### config.mk
export PLATFORM = asap7
export DESIGN_NAME = pmp_access_arbiter
export DESIGN_NICKNAME = d
export VERILOG_FILES = /design/src/rtl/pmp_access_arbiter.sv
export SDC_FILE = /design/constraint.sdc
export NUM_CORES = 1
export LEC_CHECK = 0
export BUFFER_PORTS_ARGS = -buffer_cell BUFx4_ASAP7_75t_R
export CORE_MARGIN = 2
export CORE_UTILIZATION = 34
export CORNER = TC
export CTS_CLUSTER_SIZE = 8
export DETAILED_ROUTE_END_ITERATION = 6
export GPL_TIMING_DRIVEN = 0
export PLACE_DENSITY = 0.84
export SLEW_MARGIN = 15
export SYNTH_ARGS = -nofsm -noshare
export SYNTH_HDL_FRONTEND = slang
export SYNTH_SLANG_ARGS = --single-unit
### constraint.sdc
# times in ps, capacitances in fF
create_clock -name clock -period 200 [get_ports clock]
set_input_delay 0 -clock clock [delete_from_list [all_inputs] [get_ports clock]]
set_output_delay 0 -clock clock [all_outputs]
set_load 0.5 [all_outputs]
### src/rtl/pmp_access_arbiter.sv
// pmp_access_arbiter
// Shares a single pmp instance between instruction fetch, the LSU and the
// CSR unit. One requester is granted per cycle (csr > lsu > fetch, with fetch
// promoted above the LSU once it has been starved long enough). The pmp
// result is registered into the winner's response one cycle after its grant.
// A CSR write is followed by one SETTLE cycle with no grants so the new
// configuration is in effect before any further check.
module pmp_access_arbiter #(
   parameter int XLEN       = 32,
   parameter int STARVE_MAX = 4,
   parameter int CNT_W      = 3
) (
   input  logic            clock,
   input  logic            reset,

   input  logic            if_req,
   input  logic [XLEN-1:0] if_addr,
   input  logic [1:0]      if_priv,
   output logic            if_gnt,
   output logic            if_rsp_valid,
   output logic            if_fault,

   input  logic            lsu_req,
   input  logic            lsu_we,
   input  logic [XLEN-1:0] lsu_addr,
   input  logic [1:0]      lsu_size,
   input  logic [1:0]      lsu_priv,
   output logic            lsu_gnt,
   output logic            lsu_rsp_valid,
   output logic            lsu_fault,

   input  logic            csr_req,
   input  logic            csr_we,
   input  logic [XLEN-1:0] csr_addr,
   input  logic [XLEN-1:0] csr_wdata,
   output logic            csr_gnt,
   output logic            csr_rsp_valid,
   output logic [XLEN-1:0] csr_rdata,

   output logic            pmp_wr_en,
   output logic [XLEN-1:0] pmp_rw_addr,
   output logic [XLEN-1:0] pmp_wdata,
   output logic [XLEN-1:0] pmp_addr,
   output logic [1:0]      pmp_priv_mode,
   output logic [1:0]      pmp_size,
   output logic [1:0]      pmp_oper,
   input  logic [XLEN-1:0] pmp_rdata,
   input  logic [1:0]      pmp_permission
);

   // Encoding of the pmp operation port
   localparam logic [1:0] OPER_READ    = 2'b00;
   localparam logic [1:0] OPER_WRITE   = 2'b01;
   localparam logic [1:0] OPER_EXECUTE = 2'b10;

   // Fetch is always a word-sized check
   localparam logic [1:0] FETCH_SIZE   = 2'b10;

   // pmp reports 2'b01 when the access is allowed
   localparam logic [1:0] PERM_ALLOWED = 2'b01;

   localparam logic [CNT_W-1:0] STARVE_LIMIT = CNT_W'(STARVE_MAX);

   typedef enum logic {
      IDLE,
      SETTLE
   } state_t;

   state_t            r_state;
   state_t            w_nextState;

   logic [CNT_W-1:0]  r_starveCnt;
   logic              w_fetchFirst;

   logic              w_ifGnt;
   logic              w_lsuGnt;
   logic              w_csrGnt;
   logic              w_allowed;

   logic              r_ifRspValid;
   logic              r_ifFault;
   logic              r_lsuRspValid;
   logic              r_lsuFault;
   logic              r_csrRspValid;
   logic [XLEN-1:0]   r_csrRdata;

   assign w_fetchFirst = (r_starveCnt == STARVE_LIMIT);
   assign w_allowed    = (pmp_permission == PERM_ALLOWED);

   // Pick at most one winner per cycle; nobody wins while the new config settles
   always_comb begin
      w_ifGnt  = 1'b0;
      w_lsuGnt = 1'b0;
      w_csrGnt = 1'b0;
      if (r_state == IDLE) begin
         if (csr_req) begin
            w_csrGnt = 1'b1;
         end else if (w_fetchFirst) begin
            if (if_req) begin
               w_ifGnt = 1'b1;
            end else if (lsu_req) begin
               w_lsuGnt = 1'b1;
            end
         end else begin
            if (lsu_req) begin
               w_lsuGnt = 1'b1;
            end else if (if_req) begin
               w_ifGnt = 1'b1;
            end
         end
      end
   end

   // A granted CSR write forces one quiet cycle before the next check
   always_comb begin
      w_nextState = r_state;
      unique case (r_state)
         IDLE: begin
            if (w_csrGnt && csr_we) begin
               w_nextState = SETTLE;
            end
         end
         SETTLE: begin
            w_nextState = IDLE;
         end
         default: begin
            w_nextState = IDLE;
         end
      endcase
   end

   // Steer the shared pmp ports from whichever requester won this cycle
   always_comb begin
      pmp_wr_en     = 1'b0;
      pmp_rw_addr   = '0;
      pmp_wdata     = '0;
      pmp_addr      = '0;
      pmp_priv_mode = 2'b00;
      pmp_size      = 2'b00;
      pmp_oper      = OPER_READ;
      if (w_ifGnt) begin
         pmp_addr      = if_addr;
         pmp_priv_mode = if_priv;
         pmp_size      = FETCH_SIZE;
         pmp_oper      = OPER_EXECUTE;
      end else if (w_lsuGnt) begin
         pmp_addr      = lsu_addr;
         pmp_priv_mode = lsu_priv;
         pmp_size      = lsu_size;
         pmp_oper      = lsu_we ? OPER_WRITE : OPER_READ;
      end else if (w_csrGnt) begin
         pmp_rw_addr   = csr_addr;
         pmp_wdata     = csr_wdata;
         pmp_wr_en     = csr_we;
      end
   end

   // Arbitration state register
   always_ff @(posedge clock or negedge reset) begin
      if (!reset) begin
         r_state <= IDLE;
      end else begin
         r_state <= w_nextState;
      end
   end

   // Count how long fetch has waited; it only builds while fetch is asking
   always_ff @(posedge clock or negedge reset) begin
      if (!reset) begin
         r_starveCnt <= '0;
      end else if (!if_req || w_ifGnt) begin
         r_starveCnt <= '0;
      end else if (r_starveCnt != STARVE_LIMIT) begin
         r_starveCnt <= r_starveCnt + 1'b1;
      end
   end

   // Capture the pmp result for the winner and present it for one cycle
   always_ff @(posedge clock or negedge reset) begin
      if (!reset) begin
         r_ifRspValid  <= 1'b0;
         r_ifFault     <= 1'b0;
         r_lsuRspValid <= 1'b0;
         r_lsuFault    <= 1'b0;
         r_csrRspValid <= 1'b0;
      end else begin
         r_ifRspValid  <= w_ifGnt;
         r_ifFault     <= w_ifGnt & ~w_allowed;
         r_lsuRspValid <= w_lsuGnt;
         r_lsuFault    <= w_lsuGnt & ~w_allowed;
         r_csrRspValid <= w_csrGnt;
      end
   end

   // CSR read data is latched on reads and zeroed after writes
   always_ff @(posedge clock or negedge reset) begin
      if (!reset) begin
         r_csrRdata <= '0;
      end else if (w_csrGnt) begin
         r_csrRdata <= csr_we ? '0 : pmp_rdata;
      end
   end

   assign if_gnt        = w_ifGnt;
   assign lsu_gnt       = w_lsuGnt;
   assign csr_gnt       = w_csrGnt;
   assign if_rsp_valid  = r_ifRspValid;
   assign if_fault      = r_ifFault;
   assign lsu_rsp_valid = r_lsuRspValid;
   assign lsu_fault     = r_lsuFault;
   assign csr_rsp_valid = r_csrRspValid;
   assign csr_rdata     = r_csrRdata;

endmodule

; ---- Yosys cells after proc, flatten, opt, wreduce, memory -nomap -nowiden
; Index checks and enable logic that the tools add are counted.
[classes]
addsub = 1
muxes = 35
eq_ne = 3
reduce_logical = 4
bitwise = 4
[ops]
columns = operator, count
row1 = 32-bit two-way mux, 9
row2 = 1-bit two-way mux, 18
row3 = 2-bit two-way mux, 5
row4 = 3-bit two-way mux, 2
row5 = "3-bit by 1-bit adder with 3-bit output, second input constant", 1
row6 = "3-bit equality test, second input constant", 1
row7 = "3-bit != test, second input constant", 1
row8 = 1-bit bitwise AND, 2
row9 = "2-bit by 1-bit equality test with 1-bit output, second input constant", 1
row10 = 1-bit NOT, 2
row11 = 1-bit one-hot mux with 2 select lines, 1
row12 = 2-bit nonzero test, 1
row13 = 1-bit logical AND, 1
row14 = 1-bit logical NOT, 1
row15 = 1-bit logical OR, 1
[word_totals]
wordCells = 55
input_bits = 175
output_inout_bits = 143
register_bits = 41

; ---- Logic depth before layout (Yosys ltp)
; Gate-level depths: netlist (run 1).
[logic_depth]
depth_word = 7
ltp_mapped = 6
mapped_depth_nobuf = 4

; ---- Worst setup path after synthesis (run 1)
; Ideal clock, no wire load.
[synth_path]
path_kind = reg2reg
startpoint = register r_starveCnt[0]
endpoint = register r_lsuFault, in the netlist lsu_fault
synth_period_minus_slack_ps = 209.9
setup_time_ps = 20.7
t_arrival_ps = 189.2
n_path_buf = 2
required_ps = 179.3
stages_incl_launch_ff = 6
setup_slack_ps = -9.9
cell_sequence = DFFASRHQNx1 > NAND2x2 > OR3x1 > BUFx6f > BUFx12f > AND3x1
[synth_via]
elab_chain_len = 5
[synth_rtl]
columns = item, line
row1 = from (decl), 72  ; logic [CNT_W-1:0] r_starveCnt;
row2 = from (signal assigned), 174  ; r_starveCnt <= r_starveCnt + 1'b1;
row3 = 3-bit equality test, 87  ; assign w_fetchFirst = (r_starveCnt == STARVE_LIMIT);
row4 = 1-bit two-way mux, 98  ; end else if (w_fetchFirst) begin
row5 = 1-bit two-way mux, 96  ; if (csr_req) begin
row6 = 1-bit two-way mux, 95  ; if (r_state == IDLE) begin
row7 = 1-bit bitwise AND, 190  ; r_lsuFault <= w_lsuGnt & ~w_allowed;
row8 = to (signal assigned), 190
row9 = to (decl), 83  ; logic r_lsuFault;
; No other way between the ends.
; A chain may end at the register's enable or synchronous reset.

; ---- Worst setup path after layout (run 1)
[layout_path]
startpoint = register r_starveCnt[0]
endpoint = output pmp_addr[4]
[layout_via]
elab_chain_len = 6
elab_cells_between_ends = 9
cone_classes = 1 x eq/ne / 8 x mux
[layout_rtl]
columns = item, line
row1 = 3-bit equality test *, 87
row2 = 1-bit two-way mux, 98
row3 = 1-bit two-way mux, 96
row4 = 1-bit two-way mux, 95
row5 = 32-bit two-way mux, 146  ; end else if (w_lsuGnt) begin
row6 = 32-bit two-way mux *, 141  ; if (w_ifGnt) begin
row7 = to (decl), 43  ; output logic [XLEN-1:0] pmp_addr,
; Mark *: on every way between the ends. The rest lies on a longest branch, timed or not.

==> results of run 1 <==
## metrics by stage
stage / area, sq um / TNS [ps] / power, mW / cells
after detailed placement: 76.0 / -2266 / 0.551 / 747
after global routing: 90.7 / -8349 / 0.798 / 839
after CTS: 90.0 / -8362 / 0.769 / 840
after global placement: 76.0 / -2129 / 0.548 / 747
after floorplan: 41.4 / -139 / 0.333 / 352
final: 90.7 / -7286 / 0.776 / 839
## what timing repair did
item / in CTS / in global routing
gates resized for setup: 200 / 22
setup buffers: 22 / 1
endpoints found under the setup margin: 142 / 145
pin swaps: 49 / 32
hold buffers: 52 / 3
endpoints found under the hold margin: 79 / 3
cloned: 13 / 0
## cells by family after synthesis
| logic type | count (synthesis) |
|---|---|
| AO/OA/AOI/OAI | 72 |
| XOR/XNOR | 2 |
| buffers and inverters | 85 |
| flip-flops | 41 |
| other | 1 |
| AND/OR/NAND/NOR | 111 |
## worst max-delay path, cell delays in order, from the launching register on
cell and delay, ps:
DFFASRHQNx1 75, NAND2x2 14, OR3x2 44, BUFx6f 25, BUFx6f 18, AO33x2 39
BUFx6f 18
## worst max path at each step
stage / end / slack (ps)
after floorplan: lsu_fault / -7
after global placement: pmp_addr[29] / -39
after detailed placement: pmp_addr[28] / -41
after CTS: pmp_addr[4] / -89
after global routing: pmp_addr[4] / -97
final: pmp_addr[4] / -90
## Yosys cell counts (all sizes together)
cell	instances
AND3	103
INV	45
DFFASRHQN	41
BUF	40
AO33	34
AO21	32
NAND2	4
AND2	2
AO31	1
AO32	1
AOI211	1
AOI21	1
NOR2	1
OA211	1
OA21	1
OR3	1
TIEHI	1
XNOR2	1
XOR2	1
## power groups by stage
stage | Sequential [mW] | Combinational (mW) | Clock [mW]
floorplan | 0.209 | 0.124 | 0
global placement | 0.209 | 0.338 | 0
detailed placement | 0.210 | 0.341 | 0
CTS | 0.204 | 0.425 | 0.140
global route | 0.205 | 0.448 | 0.145
finish | 0.204 | 0.433 | 0.139
## per-layer routing
metal / GRT usage / vias to the layer above
M3: 0.226 / 626
M7: 0 / -
M2: 0.208 / 2864
M1: - / 1989
M4: 0.113 / 210
M6: 0 / 0
M5: 0.0806 / 4
## flip-flops by register name, summed over array words and instances (netlist names)
| name | flops |
|---|---|
| if_rsp_valid | 1 |
| r_starveCnt | 3 |
| csr_rdata | 32 |
| lsu_rsp_valid | 1 |
| lsu_fault | 1 |
| r_state | 1 |
| csr_rsp_valid | 1 |
| if_fault | 1 |
## final cells by class
| class | count | area, sq um | share of cell area |
|---|---|---|---|
| plain buffers | 39 | 5.45 | 0.0601 |
| clock buffers | 6 | 0.714 | 0.00787 |
| inverters | 45 | 2.03 | 0.0223 |
| multi-input cells | 185 | 19.9 | 0.219 |
| flip-flops and latches | 41 | 15.5 | 0.171 |
| well taps | 78 | 2.27 | 0.0251 |
| tie cells | 41 | 1.79 | 0.0198 |
| repair buffers | 404 | 43.1 | 0.474 |
==> impl_metrics.env, run 1 <==
export IMPL_violations="hold timing, setup timing"
export IMPL_wl_m2_microns=636
export IMPL_critPathCaptureType="primary output"
export IMPL_yosys_area_share_adder=0
export IMPL_power_frac_comb=0.558
export IMPL_clock_latency_ps=54
export IMPL_clk_pin_slew_worst_paths_ps=23
export IMPL_grt_setup_unrepaired="yes"
export IMPL_dr_pass1_iters=4
export IMPL_critPathLaunchType="flop"
export IMPL_synth_top_area_cell="DFFASRHQNx1"
export IMPL_netlist_area_sq_um=39.5
export IMPL_seq_area_frac_synth=0.393
export IMPL_hold_end="csr_rdata[2]"
export IMPL_start_util=0.351
export IMPL_drt_total_wl_mm=2.42
export IMPL_num_vias=5693
export IMPL_crit_arrival_ps=290
export IMPL_clkPwrFrac=0.179
export IMPL_nets=937
export IMPL_cts_sinks=41
export IMPL_vias_per_cell=6.79
export IMPL_core_sq_um=113
export IMPL_reg2reg_from="r_state"
export IMPL_ys_warn_count=1
export IMPL_drive_gt1_frac=0.664
export IMPL_r2r_end="csr_rdata[0]"
export IMPL_synth_comb_area_leader="simple AND/OR/NAND/NOR gates"
export IMPL_period_share=1.45
export IMPL_pwr_share_seq=0.262
export IMPL_antennaDiodeCount=0
export IMPL_fin_ws_ps=-89.7
export IMPL_ir_worst_vdd_v=0.00435
export IMPL_die_x_microns=14.8
export IMPL_place_ws_ps=-40.8
export IMPL_fill_cells=449
export IMPL_fmax_mhz=3450
export IMPL_crit_type="flop to primary output"
export IMPL_synthCells=312
export IMPL_drtAntennaViolNets=0
export IMPL_yosysTopAreaCellShare=0.393
export IMPL_synthSimpleGateAreaFrac=0.247
export IMPL_crit_fanout=5
export IMPL_synthTopCellsByArea="DFFASRHQNx1, AND3x1, AO33x2"
export IMPL_wl_m3_microns=984
export IMPL_hp_class="input port to flop"
export IMPL_min_period_ps=290
export IMPL_final_cell_mix="BUFx4, AND3x1, BUFx2, BUFx4f, BUFx6f"
export IMPL_htreeDepth=2
export IMPL_tightestPinTransition_ps=177
export IMPL_utilization=0.806
export IMPL_clock_skew_ps=2.34
export IMPL_die_height_microns=14.8
export IMPL_route_m4_wl_microns=474
export IMPL_io_buffers=317
export IMPL_cts_tree="built"
export IMPL_drv_cap=0
export IMPL_p_per_area_nw_per_um2=8550
export IMPL_slew_violations=0
export IMPL_avgSynthCellArea_sq_um=0.127
export IMPL_outcome="finished, violations left"
export IMPL_rows=39
export IMPL_grt_pass1_vias=5562
export IMPL_post_dp_hpwl_mm=1.84
export IMPL_grt_usage=0.125
export IMPL_switching_share=0.294
export IMPL_numCtsBuffers=5
export IMPL_r2r_cells=8
export IMPL_ys_seq_elements=41
export IMPL_cellLeakagePower_nw=97.0
export IMPL_worstHoldStart="pmp_rdata[2]"
export IMPL_grt_max_degree=42
export IMPL_synth_xor_area_share=0.00812
export IMPL_cp_required_ps=200
export IMPL_dieArea_sq_um=219
export IMPL_wl_per_cell_microns=2.88
export IMPL_drt_iter0_markers=161
export IMPL_final_common_cell="BUFx4"
export IMPL_finalSetupViolCount=140
export IMPL_crit_path_start="r_starveCnt[0]"
export IMPL_globalplace_congestion=0.702
export IMPL_hold_viol_final=1
export IMPL_whs_ps=-0.00609
export IMPL_p_sw_mw=0.228
export IMPL_synth_compound_area_frac=0.218
export IMPL_p_int_mw=0.548
export IMPL_cts_root_buffer="BUFx4"
export IMPL_area_growth_pct=130
export IMPL_overflow=0
export IMPL_rrSetupSlack_ps=-43
export IMPL_hold_depth=4
export IMPL_cts_buffer_depth=2
export IMPL_slew_headroom=0.446
export IMPL_drc_errors=0
export IMPL_grt_pass1_wl_mm=3.36
export IMPL_io_pins=318
export IMPL_synthDistinctLibCells=24
(Power assumes the default switching activity.)
==> inputs of run 2 (changes only) <==
--- a/config.mk
+++ b/config.mk
@@ -13,6 +13,7 @@
 export DETAILED_ROUTE_END_ITERATION = 6
 export GPL_TIMING_DRIVEN = 0
 export PLACE_DENSITY = 0.84
+export SETUP_SLACK_MARGIN = 2.0
 export SLEW_MARGIN = 15
 export SYNTH_ARGS = -nofsm -noshare
 export SYNTH_HDL_FRONTEND = slang
==> run 2 against run 1 <==
  * The flow finishes with violations (setup timing)
  * Sequential share of layout area is 0.29 points lower
  * Final area is 1.7% higher
  * Setup slack better by 1.0 ps
  * Via count is 1.7% lower
  * Worst hold slack improved by 5.8 ps
  * Cell count up 3.5%
  * Total power is 4.3% higher
  * Non-clock buffer count up 27
  * Critical path depth is the same
  * First-iteration DRC count stayed put
  * Critical endpoint is now pmp_addr[2]
==> impl_metrics.env, run 2 (synthesis results as in run 1) <==
export IMPL_numCtsBuffers=5
export IMPL_vias_per_cell=6.45
export IMPL_post_dp_hpwl_mm=1.80
export IMPL_fmax_mhz=3460
export IMPL_num_vias=5598
export IMPL_p_per_area_nw_per_um2=8770
export IMPL_drt_iter0_markers=161
export IMPL_drv_cap=0
export IMPL_drive_gt1_frac=0.667
export IMPL_wl_m2_microns=558
export IMPL_cp_required_ps=200
export IMPL_die_height_microns=14.8
export IMPL_hold_viol_final=0
export IMPL_grt_max_degree=42
export IMPL_crit_type="flop to primary output"
export IMPL_wl_per_cell_microns=2.66
export IMPL_nets=964
export IMPL_route_m4_wl_microns=514
export IMPL_area_growth_pct=134
export IMPL_rows=39
export IMPL_tightestPinTransition_ps=179
export IMPL_finalSetupTns_ps=-8598
export IMPL_min_period_ps=289
export IMPL_io_buffers=317
export IMPL_crit_arrival_ps=289
export IMPL_cts_tree="built"
export IMPL_ir_worst_vdd_v=0.00592
export IMPL_numPlacedInstances=747
export IMPL_clock_skew_ps=3.10
export IMPL_cellLeakagePower_nw=99.2
export IMPL_start_util=0.351
export IMPL_outcome="finished, violations left"
export IMPL_cts_sinks=41
export IMPL_overflow=0
export IMPL_dr_pass1_iters=4
export IMPL_slew_violations=0
export IMPL_cts_root_buffer="BUFx4"
export IMPL_hp_class="input port to flop"
export IMPL_drtAntennaViolNets=0
export IMPL_grt_pass1_vias=5694
export IMPL_clk_pin_slew_worst_paths_ps=25
export IMPL_slew_headroom=0.440
export IMPL_fin_ws_ps=-88.6
export IMPL_cts_buffer_depth=2
export IMPL_core_sq_um=113
export IMPL_grt_pass1_wl_mm=3.25
export IMPL_wl_m3_microns=922
export IMPL_critPathLaunchType="flop"
export IMPL_grt_setup_unrepaired="yes"
export IMPL_finalSetupViolCount=144
export IMPL_htreeDepth=2
export IMPL_violations="setup timing"
export IMPL_finalNonFillerCells=868
export IMPL_drc_errors=0
export IMPL_antennaDiodeCount=0
export IMPL_globalplace_congestion=0.616
export IMPL_io_pins=318
export IMPL_largest_reg_flops=32
export IMPL_grt_usage=0.121
export IMPL_final_common_cell="BUFx4"
export IMPL_critPathCaptureType="primary output"
export IMPL_period_share=1.44
export IMPL_clock_latency_ps=56
export IMPL_final_cell_mix="BUFx4, AND3x1, BUFx2, BUFx4f, BUFx6f"
export IMPL_drt_total_wl_mm=2.31
export IMPL_dieArea_sq_um=219
export IMPL_crit_fanout=5
export IMPL_die_x_microns=14.8
## run 2: critical path: stages, from the launching register on
cell	delay, ps
DFFASRHQNx1	71
NAND2x2	13
OR3x2	44
BUFx6f	25
BUFx6f	19
AO33x2	39
BUFx6f	18
## run 2: metrics by stage
stage / hold slack (ps) / total power [mW] / setup WS, ps / area (sq um) / utilization
2_1_floorplan: -21.2 / 0.333 / -6.51 / 41.4 / -
3_3_place_gp: 23.2 / 0.546 / -39.8 / 76.0 / 0.675
3_5_place_dp: 23.9 / 0.550 / -40.7 / 76.0 / 0.675
4_1_cts: 0.438 / 0.803 / -86.8 / 91.7 / 0.815
5_1_grt: 6.04 / 0.836 / -93.5 / 92.3 / 0.820
6_report: 5.79 / 0.809 / -88.6 / 92.3 / 0.820
## run 2: where the power goes
| part | total [mW] | internal, mW | switching [mW] |
|---|---|---|---|
| combinational | 0.436 | 0.291 | 0.145 |
| clock | 0.170 | 0.0860 | 0.0838 |
| sequential | 0.203 | 0.196 | 0.00790 |
## run 2: final cells by class
| class | instances | area (sq um) |
|---|---|---|
| timing repair buffer | 431 | 45.3 |
| fill | 471 | 20.3 |
| multi-input combinational | 185 | 19.1 |
| sequential | 41 | 15.5 |
| buffer | 39 | 5.31 |
| tap | 78 | 2.27 |
| inverter | 45 | 2.03 |
| tie | 41 | 1.79 |
| clock buffer | 7 | 0.889 |
| clock inverter | 1 | 0.102 |
## run 2: repair_timing
item | 4_1_cts | 5_1_grt
endpoints found under the hold margin | 79 | 2
gates resized for setup | 215 | 7
pin swaps | 53 | 8
hold buffers | 74 | 2
endpoints found under the setup margin | 143 | 147
gates cloned | 13 | 0
setup buffers | 23 | 4
## run 2: worst paths after layout
path / from / slack, ps / depth (start not counted) / end
worst max-delay path: r_starveCnt[0] / -89 / 6 / pmp_addr[2]
worst min register to register: csr_rdata[10] / 69 / 2 / csr_rdata[10]
worst min-delay path: if_req / 6 / 5 / r_starveCnt[2]
worst max register to register: r_state / -57 / 9 / csr_rdata[29]
max in group asynchronous: reset / 152 / 3 / r_state
min in group asynchronous: reset / 12 / 3 / csr_rdata[10]
## run 2: per-layer routing
metal / track usage / vias up / share of wire
M1: - / 2045 / -
M2: 0.179 / 2761 / 0.24
M3: 0.217 / 598 / 0.40
M4: 0.129 / 192 / 0.22
M5: 0.0823 / 2 / 0.13
M6: 0 / 0 / 0
M7: 0 / - / 0
